===== src/rtl/hazard_detect_unit_pkg.sv =====
// Shared pipeline definitions: hazard FSM encodings, perf-counter width, ALU source selects.
// Latency: n/a (types and constants only).
// Backpressure: n/a.
package hazard_detect_unit_pkg;

    localparam int CNT_W = 16;
    localparam logic [CNT_W-1:0] CNT_MAX = '1;

    // Encodings are architecturally visible on HazState; code 3 is never entered deliberately.
    typedef enum logic [1:0] {
        HZ_RUN      = 2'd0,
        HZ_LU_STALL = 2'd1,
        HZ_BR_FLUSH = 2'd2,
        HZ_UNUSED   = 2'd3
    } haz_state_t;

    // ALU operand-B source select used by the EX stage.
    typedef enum logic [1:0] {
        ALU_SRC_REG   = 2'd0,
        ALU_SRC_IMM   = 2'd1,
        ALU_SRC_SHAMT = 2'd2,
        ALU_SRC_PC4   = 2'd3
    } alu_src_t;

endpackage


===== src/rtl/hazard_detect_unit_sat_counter.sv =====
// Saturating 16-bit event counter with synchronous clear (clear beats increment).
// Latency: q updates on the clock edge after inc/clr; async active-high reset to 0.
// Backpressure: none; holds at all-ones instead of wrapping.
// Ports: clk, rst, clr (sync clear), inc (count enable), q (count value).
module sat_counter_16
    import hazard_detect_unit_pkg::*;
(
    input  logic             clk,
    input  logic             rst,
    input  logic             clr,
    input  logic             inc,
    output logic [CNT_W-1:0] q
);

    always_ff @(posedge clk or posedge rst) begin
        if (rst) begin
            q <= '0;
        end else if (clr) begin
            q <= '0;
        end else if (inc && (q != CNT_MAX)) begin
            q <= q + 1'b1;
        end
    end

endmodule


===== src/rtl/hazard_detect_unit.sv =====
// Pipeline hazard unit: load-use stall, branch/jump flush, external freeze, perf counters.
// Latency: write-enable/flush outputs are combinational (zero cycle); HazState and counters registered.
// Backpressure: Stall_Req freezes PC and IF/ID and holds the FSM until released.
// Ports: IF/ID sources (Rs/Rt/UsesRt), ID/EX dest + MemRead, Jump_ID, BranchTaken_Ex_Mem,
//        Stall_Req, Cnt_Clr in; PCWr, IF_ID_Wr, three flushes, HazState, three 16-bit counters out.
module hazard_detect_unit
    import hazard_detect_unit_pkg::*;
(
    input  logic             clk,
    input  logic             rst,
    input  logic [4:0]       Rs_IF_ID,
    input  logic [4:0]       Rt_IF_ID,
    input  logic             UsesRt_IF_ID,
    input  logic [4:0]       RegTarget_ID_EX,
    input  logic             MemRead_ID_EX,
    input  logic             Jump_ID,
    input  logic             BranchTaken_Ex_Mem,
    input  logic             Stall_Req,
    input  logic             Cnt_Clr,
    output logic             PCWr,
    output logic             IF_ID_Wr,
    output logic             IF_ID_Flush,
    output logic             ID_EX_Flush,
    output logic             Ex_Mem_Flush,
    output logic [1:0]       HazState,
    output logic [CNT_W-1:0] LoadStall_Cnt,
    output logic [CNT_W-1:0] Flush_Cnt,
    output logic [CNT_W-1:0] Freeze_Cnt
);

    haz_state_t state;
    haz_state_t state_nxt;
    logic       load_use;
    logic       inc_ls;
    logic       inc_fl;
    logic       inc_fz;

    // $0 is hardwired zero, so a load targeting it never creates a dependency.
    assign load_use = MemRead_ID_EX && (RegTarget_ID_EX != 5'd0) &&
                      ((RegTarget_ID_EX == Rs_IF_ID) ||
                       (UsesRt_IF_ID && (RegTarget_ID_EX == Rt_IF_ID)));

    // Priority chain: freeze > taken branch > jump > load-use > normal flow.
    // Every non-frozen cycle returns to RUN unless a new event sets otherwise,
    // which makes LU_STALL/BR_FLUSH last exactly one unfrozen cycle.
    always_comb begin
        PCWr         = 1'b1;
        IF_ID_Wr     = 1'b1;
        IF_ID_Flush  = 1'b0;
        ID_EX_Flush  = 1'b0;
        Ex_Mem_Flush = 1'b0;
        state_nxt    = HZ_RUN;
        inc_ls       = 1'b0;
        inc_fl       = 1'b0;
        inc_fz       = 1'b0;
        if (Stall_Req) begin
            PCWr      = 1'b0;
            IF_ID_Wr  = 1'b0;
            state_nxt = (state == HZ_UNUSED) ? HZ_RUN : state;
            inc_fz    = 1'b1;
        end else if (BranchTaken_Ex_Mem) begin
            IF_ID_Flush  = 1'b1;
            ID_EX_Flush  = 1'b1;
            Ex_Mem_Flush = 1'b1;
            state_nxt    = HZ_BR_FLUSH;
            inc_fl       = 1'b1;
        end else if (Jump_ID) begin
            IF_ID_Flush = 1'b1;
            inc_fl      = 1'b1;
        end else if (load_use && (state == HZ_RUN)) begin
            // Hold PC and IF/ID, inject one bubble into ID/EX.
            PCWr        = 1'b0;
            IF_ID_Wr    = 1'b0;
            ID_EX_Flush = 1'b1;
            state_nxt   = HZ_LU_STALL;
            inc_ls      = 1'b1;
        end
    end

    always_ff @(posedge clk or posedge rst) begin
        if (rst) begin
            state <= HZ_RUN;
        end else begin
            state <= state_nxt;
        end
    end

    assign HazState = state;

    sat_counter_16 u_ls_cnt (
        .clk (clk),
        .rst (rst),
        .clr (Cnt_Clr),
        .inc (inc_ls),
        .q   (LoadStall_Cnt)
    );

    sat_counter_16 u_fl_cnt (
        .clk (clk),
        .rst (rst),
        .clr (Cnt_Clr),
        .inc (inc_fl),
        .q   (Flush_Cnt)
    );

    sat_counter_16 u_fz_cnt (
        .clk (clk),
        .rst (rst),
        .clr (Cnt_Clr),
        .inc (inc_fz),
        .q   (Freeze_Cnt)
    );

endmodule


===== config.mk =====
export PLATFORM = asap7
export DESIGN_NAME = hazard_detect_unit
export DESIGN_NICKNAME = d
export VERILOG_FILES = /design/src/rtl/hazard_detect_unit_pkg.sv /design/src/rtl/hazard_detect_unit_sat_counter.sv /design/src/rtl/hazard_detect_unit.sv
export SDC_FILE = /design/constraint.sdc
export NUM_CORES = 1
export LEC_CHECK = 0
export CAP_MARGIN = 10
export CORE_MARGIN = 1
export CORE_UTILIZATION = 50
export CORNER = TC
export DETAILED_ROUTE_END_ITERATION = 8
export DONT_BUFFER_PORTS = 1
export GPL_ROUTABILITY_DRIVEN = 0
export PLACE_DENSITY = 0.72
export SLEW_MARGIN = 25
export SYNTH_ARGS = -nofsm -noshare
export SYNTH_HDL_FRONTEND = slang
export SYNTH_SLANG_ARGS = --single-unit

===== constraint.sdc =====
# times in ps, capacitances in fF
create_clock -name clk -period 1025 [get_ports clk]
set_input_delay 51.25 -clock clk [delete_from_list [all_inputs] [get_ports clk]]
set_output_delay 51.25 -clock clk [all_outputs]
set_load 0.5 [all_outputs]

# Word-level counts from Yosys, hierarchy flattened

Index checks and enable logic that the tools add are counted.

Register bits after elaboration: 50
Bits of input ports: 23

Add/sub/neg operators: 3
Equal/unequal tests: 7
Muxes and demuxes: 27
Reduce and logical (&&, ||, !) cells: 13

Operators by type and width:

| cell                                                                     | count |
|---|---|
| 16-bit 2-to-1 mux                                                        | 6 |
| 16-bit by 1-bit adder with 16-bit output (second input constant)         | 3 |
| 16-bit inequality test (second input constant)                           | 3 |
| 1-bit 2-to-1 mux                                                         | 18 |
| 5-bit equality test                                                      | 2 |
| 1-bit logical AND                                                        | 7 |
| 2-bit 2-to-1 mux                                                         | 3 |
| 2-bit nonzero test                                                       | 3 |
| 5-bit nonzero test                                                       | 1 |
| 2-bit equality test (second input constant)                              | 1 |
| 2-bit zero test                                                          | 1 |
| 2-bit by 1-bit inequality test with 1-bit output (second input constant) | 1 |
| 1-bit logical OR                                                         | 1 |

# Longest topological paths before layout

Gate-level depths: netlist of run 1.

Word-level depth: 12
Mapped depth: 8
Depth with buffers taken out: 7

# Cells and area by module

Synthesis of run 1 repeated with hierarchy kept, for this count alone.

Cell total of the unflattened synthesis: 315
Area total of the unflattened synthesis: 42.661 µm²

Modules (own cells, without submodules):

| module             | instances | cells each | area an instance (µm²) | seq. area each (µm²) |
|---|---|---|---|---|
| sat_counter_16     | 3         | 93         | 12.758                 | 6.065 |
| hazard_detect_unit | 1         | 36         | 4.389                  | 0.758 |

# Worst setup path before layout of run 1

No wires, ideal clock.

Path type: reg-to-reg
Start point: reg u_fl_cnt.q[1]
End point: reg u_fl_cnt.q[14]
Setup time: 18.5 ps
Arrival time: 316.8 ps
Slack: 689.7 ps
Cell stages (with the launch flop): 7
Buffers on the path: 0
Clock period less this slack: 335.3 ps
Cells stage by stage: DFFASRHQNx1 OR5x1 OR4x1 OR4x1 OR3x1 XNOR2x1 AND2x4

Cells in the longest elaborated chain, start to end: 3
Elaborated cells between the ends (all ways): 6

RTL lines:

| element                                                                            | line                                                                       | text |
|---|---|---|
| start: declaration                                                                 | hazard_detect_unit_sat_counter.sv:12                                       | `output logic [CNT_W-1:0] q` |
| start signal: assignment                                                           | hazard_detect_unit_sat_counter.sv:21                                       | `q <= q + 1'b1;` |
| 16-bit by 1-bit adder with 16-bit output or 16-bit inequality test (tied branches) | hazard_detect_unit_sat_counter.sv:21, hazard_detect_unit_sat_counter.sv:20 |  |
| 16-bit 2-to-1 mux or 1-bit logical AND (tied branches)                             | hazard_detect_unit_sat_counter.sv:20                                       | `end else if (inc && (q != CNT_MAX)) begin` |
| 16-bit 2-to-1 mux or 2-bit nonzero test (tied branches)                            | --                                                                         |  |

Several ways; a longest one is shown, not always the timed one. The select of a mux whose other input is x is not followed.
A chain may end at the register's enable or synchronous reset.

# Worst setup path after layout of run 1

Start point: reg u_ls_cnt.q[0]
End point: reg u_ls_cnt.q[12]

Cells in the longest elaborated chain, start to end: 3
Elaborated cells between the ends (all ways): 6

RTL lines:

| element                                                                            | line |
|---|---|
| start: declaration                                                                 | hazard_detect_unit_sat_counter.sv:12 |
| start signal: assignment                                                           | hazard_detect_unit_sat_counter.sv:21 |
| 16-bit by 1-bit adder with 16-bit output or 16-bit inequality test (tied branches) | hazard_detect_unit_sat_counter.sv:21, hazard_detect_unit_sat_counter.sv:20 |
| 16-bit 2-to-1 mux or 1-bit logical AND (tied branches)                             | hazard_detect_unit_sat_counter.sv:20 |
| 16-bit 2-to-1 mux or 2-bit nonzero test (tied branches)                            | -- |

Several ways; a longest one is shown, not always the timed one. The select of a mux whose other input is x is not followed.

==> reports/metrics.cfg, run 1 <==
[logic_synthesis]
netlist_top_cells_area = DFFASRHQNx1 44%, XNOR2x2 9.7%, INVx1 6.0%, AND2x2 4.5%, OR4x1 4.3%
synth_comb_area_leader = simple AND/OR/NAND/NOR gates
yosysWarnings = 1
synth_top_area_share = 0.4414
yosysTopAreaCell = DFFASRHQNx1
synth_fa_ha_area_frac = 0
ys_types = 27
synth_compound_area_frac = 0.1154
synth_seq_area_share = 0.4414
synth_area_um2 = 42.94
syn-instance-count = 310
synthSimpleGateAreaFrac = 0.2632
ys_ff_latch = 50
synth_xor_area_frac = 0.1012
syn_area_per_cell_um2 = 0.1385

[timing]
slew_headroom = 0.3262
whs_ps = 2.405
clock_skew_ps = 5.797
final-hold-violation-count = 0
report.final.setup_viol = 0
finalCritPeriodShare = 0.3706
fin_crit_ps = 379.8
max_freq_mhz = 2633
slew_violations = 0
grt_setup_unrepaired = false
worstMarginPinSlew_ps = 215.6
tns_ps = 0

[global_route]
grt_pass1_wl_mm = 1.321
grt_start_max_net_pins = 51
grt.total_usage = 0.08077
grt_pass1_vias = 2737
overflow = 0

[detailed_routing]
wl_um = 810
drc_errors = 0
drtAntennaViolNets = 0
num_vias = 2890
wl_per_cell_um = 1.893
avgViaCountPerCell = 6.752
firstDrtPassIters = 2
first_iter_violations = 59

[die]
start_util = 0.5065
die-area_um2 = 126.9
die_h_um = 11.27
die_w_um = 11.27
ioPinCount = 78
rows = 34
core_area_um2 = 84.77

[critical_path]
startpoint_type = flop
r2r_end = u_ls_cnt.q[12]$_DFFE_PP0P_
r2r_slack_ps = 645
crit_type = flop to flop
r2r-start = u_ls_cnt.q[0]$_DFFE_PP0P_
reg2reg_depth = 6
critical_path_required_ps = 1067
worstSetupEndpointType = flop
crit_fanout = 15
cp.arrival_ps = 422

[hold_path]
holdPathStages = 2
hp-class = input port to flop
min_to = HazState[0]$_DFFE_PP0P_
hp-start = BranchTaken_Ex_Mem

[clock_network]
clock_latency_ps = 57
root_buffer = BUFx2
cts.sinks = 50
tritoncts = done
clk_pin_slew_worst_paths_ps = 43
cts_resized = 0
cts_htree_levels = 2
postCtsSetupBuffers = 0
cts_buffer_depth = 2
cts_buffers = 5

[power]
peakVddDrop_mv = 0.5311
finalPower_uw = 67.86
p_per_area_nw_per_um2 = 1439
power.leakage_uw = 0.03150

[place]
portBuffers = 0
dp_hpwl_um = 612.9
placed_area_um2 = 46.41

[run]
maxCapViolCount = 0

[cells_and_area]
nFillCells = 459
post-route-util = 0.5562
num-nets-final = 382
area_growth_pct = 9.813
layout_common_cells = 58 x INVx1, 50 x DFFASRHQNx1, 50 x TIEHIx1
drive_above_1_share = 0.2222
final_common_cell = INVx1
finish.instance_area_um2 = 47.15
diodes = 0

[run_status]
status = finished, final reports clean

==> where the power goes <==
group          total (uW)  leakage (uW)  internal (uW)  switching, uW
clock                25.6      0.000588           6.87           18.7
sequential           32.8       0.00708           32.1          0.682
combinational        9.47        0.0238           3.71           5.73
total                67.9        0.0315           42.7           25.1
==> metrics by stage <==
stage	worst slack (ps)	std cells
detailed placement	651.3	418
finish	645.2	428
floorplan	689.7	359
CTS	649.5	428
global route	636.5	428
global placement	659.1	418
==> sequential cells by signal, summed over array words and instances, names as in the netlist <==
name,count
u_ls_cnt.q,16
HazState,2
u_fz_cnt.q,16
u_fl_cnt.q,16
==> kinds of logic after synthesis <==
logic type / Yosys count
other cells: 1
xor+xnor: 27
compound gates: 45
buf+inv: 69
flops: 50
simple gates: 118
==> Yosys cell counts (all sizes together) <==
cell,count
AND2,23
AND3,17
AND4,6
AND5,4
AO21,9
AO32,1
AOI21,5
AOI211,2
BUF,10
DFFASRHQN,50
INV,59
NAND2,6
NAND3,1
NOR2,13
NOR3,2
OA21,10
OA211,4
OAI21,14
OR2,5
OR3,15
OR4,18
OR5,8
TIEHI,1
XNOR2,27
==> per-layer routing <==
layer,vias to the layer above,routed length [um],GRT usage
M2,1567,281,0.1713
M5,0,33,0.01944
M1,1077,-,-
M3,206,380,0.1609
M6,0,0,0
M7,-,0,0
M4,40,114,0.04521
==> cell type report <==
cell class,count,area (um2),area share
tap,68,1.983,0.04205
clock inverter,2,0.1604,0.003401
sequential,50,18.95,0.4020
timing repair buffer,3,0.2333,0.004947
multi-input combinational,190,20.60,0.4369
clock buffer,6,0.4374,0.009276
inverter,59,2.595,0.05504
tie,50,2.187,0.04638
==> worst max path at each step <==
stage                                    startpoint                    endpoint  slack [ps]
after floorplan           u_fl_cnt.q[1]$_DFFE_PP0P_  u_fl_cnt.q[14]$_DFFE_PP0P_         690
after global placement    u_ls_cnt.q[0]$_DFFE_PP0P_   u_ls_cnt.q[8]$_DFFE_PP0P_         659
after detailed placement  u_ls_cnt.q[0]$_DFFE_PP0P_   u_ls_cnt.q[8]$_DFFE_PP0P_         651
after CTS                 u_ls_cnt.q[0]$_DFFE_PP0P_  u_ls_cnt.q[12]$_DFFE_PP0P_         650
after global routing      u_ls_cnt.q[0]$_DFFE_PP0P_  u_ls_cnt.q[12]$_DFFE_PP0P_         636
final                     u_ls_cnt.q[0]$_DFFE_PP0P_  u_ls_cnt.q[12]$_DFFE_PP0P_         645
==> critical path, cell delays in order, from the launching register on <==
cell and delay [ps]:
DFFASRHQNx1 83, OR4x1 69, OR4x1 46, AND4x1 30, NAND2x1 69, OR3x1 38, AND3x1 25
==> timing repair <==
| item | in CTS | in global routing |
|---|---|---|
| hold endpoints to repair | 10 | 0 |
| setup endpoints to repair | 0 | 0 |
| hold buffers | 2 | 0 |
Note: power is estimated with default switching activity, not from simulation.
==> run 2, diff against run 1 <==
==> constraint.sdc (replaced) <==
# times in ps, capacitances in fF
create_clock -name clk -period 395 [get_ports clk]
set_input_delay 19.75 -clock clk [delete_from_list [all_inputs] [get_ports clk]]
set_output_delay 19.75 -clock clk [all_outputs]
set_load 0.5 [all_outputs]
==> reports/metrics.cfg, run 2 (synthesis gave the netlist of run 1 again) <==
[timing]
slew_headroom = 0.3186  ; was 0.3262
max_freq_mhz = 2749  ; was 2633 MHz
slew_violations = 0  ; unchanged
setup_slack_ps = 31.22  ; was 645.2 ps
worstMarginPinSlew_ps = 218.0  ; was 215.6 ps
grt_setup_unrepaired = false  ; unchanged
fin_crit_ps = 363.8  ; was 379.8 ps
report.final.setup_viol = 0  ; unchanged
clock_skew_ps = 7.372  ; was 5.797 ps
finalCritPeriodShare = 0.9210  ; was 0.3706
tns_ps = 0  ; unchanged
final-hold-violation-count = 0  ; unchanged
whs_ps = 2.975  ; was 2.405 ps

[cells_and_area]
post-route-util = 0.5721  ; was 0.5562
diodes = 0  ; unchanged
layout_common_cells = 58 x INVx1, 50 x DFFASRHQNx1, 50 x TIEHIx1  ; unchanged
num-nets-final = 396  ; was 382
area_growth_pct = 12.94  ; was 9.813%
multi_input_area_um2 = 20.60  ; unchanged
largestRegisters = u_fl_cnt.q: 16 flops, u_fz_cnt.q: 16 flops, u_ls_cnt.q: 16 flops  ; unchanged
drive_above_1_share = 0.2513  ; was 0.2222
finish.instance_area_um2 = 48.49  ; was 47.15 um2
nFillCells = 457  ; was 459
register_area_um2 = 18.95  ; unchanged
final_common_cell = INVx1  ; unchanged

[place]
placed_area_um2 = 46.85  ; was 46.41 um2
portBuffers = 0  ; unchanged
preCtsSetupSlack_ps = 40.57  ; was 651.3 ps
dp_hpwl_um = 618.4  ; was 612.9 um

[die]
core_area_um2 = 84.77  ; unchanged
die_w_um = 11.27  ; unchanged
start_util = 0.5065  ; unchanged
rows = 34  ; unchanged
die_h_um = 11.27  ; unchanged
ioPinCount = 78  ; unchanged
die-area_um2 = 126.9  ; unchanged

[detailed_routing]
drtAntennaViolNets = 0  ; unchanged
num_vias = 2945  ; was 2890
firstDrtPassIters = 3  ; was 2
wl_um = 825  ; was 810 um
wl_per_cell_um = 1.867  ; was 1.893 um
first_iter_violations = 71  ; was 59
avgViaCountPerCell = 6.663  ; was 6.752
drc_errors = 0  ; unchanged

[critical_path]
crit_type = flop to flop  ; unchanged
crit_fanout = 13  ; was 15
startpoint_type = flop  ; unchanged
worstSetupEndpointType = flop  ; unchanged
critical_path_required_ps = 444  ; was 1067 ps
cp.arrival_ps = 413  ; was 422 ps

[run_status]
status = finished, final reports clean  ; unchanged

[clock_network]
cts.sinks = 50  ; unchanged
cts_resized = 0  ; unchanged
root_buffer = BUFx2  ; unchanged
clock_latency_ps = 58  ; was 57 ps
cts_htree_levels = 2  ; unchanged
cts_buffer_depth = 2  ; unchanged
cts_buffers = 5  ; unchanged
clk_pin_slew_worst_paths_ps = 46  ; was 43 ps
tritoncts = done  ; unchanged

[global_route]
overflow = 0  ; unchanged
grt_pass1_vias = 2812  ; was 2737
grt.total_usage = 0.08304  ; was 0.08077
grt_start_max_net_pins = 51  ; unchanged
grt_pass1_wl_mm = 1.354  ; was 1.321 mm

[hold_path]
hp-class = input port to flop  ; unchanged

[run]
maxCapViolCount = 0  ; unchanged

[power]
power.leakage_uw = 0.03381  ; was 0.03150 uW
p_per_area_nw_per_um2 = 4007  ; was 1439 nW/um2
peakVddDrop_mv = 1.588  ; was 0.5311 mV

[run 2: what timing repair did]
| item | in CTS | in global routing |
|---|---|---|
| setup buffers | 0 | 0 |
| hold endpoints to repair | 68 | 0 |
| hold buffers | 11 | 0 |
[run 2: metrics by stage]
step | instances | power [uW]
after global placement | 423 | 111.8
after CTS | 442 | 195.7
after global routing | 442 | 202.0
final | 442 | 194.3
after detailed placement | 423 | 112.0
after floorplan | 359 | 111.5
[run 2: area by class of cell]
| type | count | area share |
|---|---|---|
| multi-input cells | 190 | 0.4248 |
| flip-flops and latches | 50 | 0.3909 |
| inverters | 59 | 0.05352 |
| tie cells | 50 | 0.04510 |
| well taps | 68 | 0.04089 |
| repair buffers | 17 | 0.02736 |
| clock buffers | 7 | 0.01594 |
| clock inverters | 1 | 0.001503 |
[run 2: report_power, final]
part | leakage, uW | total, uW | switching [uW] | internal, uW
Clock | 0.00103 | 83.1 | 47.9 | 35.2
Sequential | 0.00708 | 85.1 | 1.78 | 83.3
Combinational | 0.0257 | 26.0 | 15.6 | 10.4
[run 2: path summary, 6_finish.rpt]
| path | startpoint | depth (start not counted) | end | slack, ps |
|---|---|---|---|---|
| setup reg to reg | u_ls_cnt.q[9]$_DFFE_PP0P_ | 8 | u_ls_cnt.q[6]$_DFFE_PP0P_ | 31 |
| min in group asynchronous | rst | 2 | u_fz_cnt.q[2]$_DFFE_PP0P_ | 4 |
| hold / removal | Cnt_Clr | 3 | u_fz_cnt.q[4]$_DFFE_PP0P_ | 3 |
| hold reg to reg | u_fz_cnt.q[11]$_DFFE_PP0P_ | 1 | u_fz_cnt.q[11]$_DFFE_PP0P_ | 68 |
| setup / recovery | u_ls_cnt.q[9]$_DFFE_PP0P_ | 8 | u_ls_cnt.q[6]$_DFFE_PP0P_ | 31 |
| max in group asynchronous | rst | 2 | u_fl_cnt.q[2]$_DFFE_PP0P_ | 340 |
[run 2: critical path, cell delays in order (launching register included)]
cell and delay, ps:
DFFASRHQNx1 85, OR4x1 52, OR4x1 40, AND4x1 30, NAND2x1 61, BUFx3 39
OAI21x1 11, AOI21x1 13, BUFx2 21
[run 2: per-layer routing]
layer | global-route usage | wire length (um) | up-vias
M5 | 0.01910 | 32 | 0
M1 | - | - | 1106
M7 | 0 | 0 | -
M4 | 0.04101 | 106 | 36
M3 | 0.1611 | 382 | 190
M6 | 0 | 0 | 0
M2 | 0.1875 | 304 | 1613
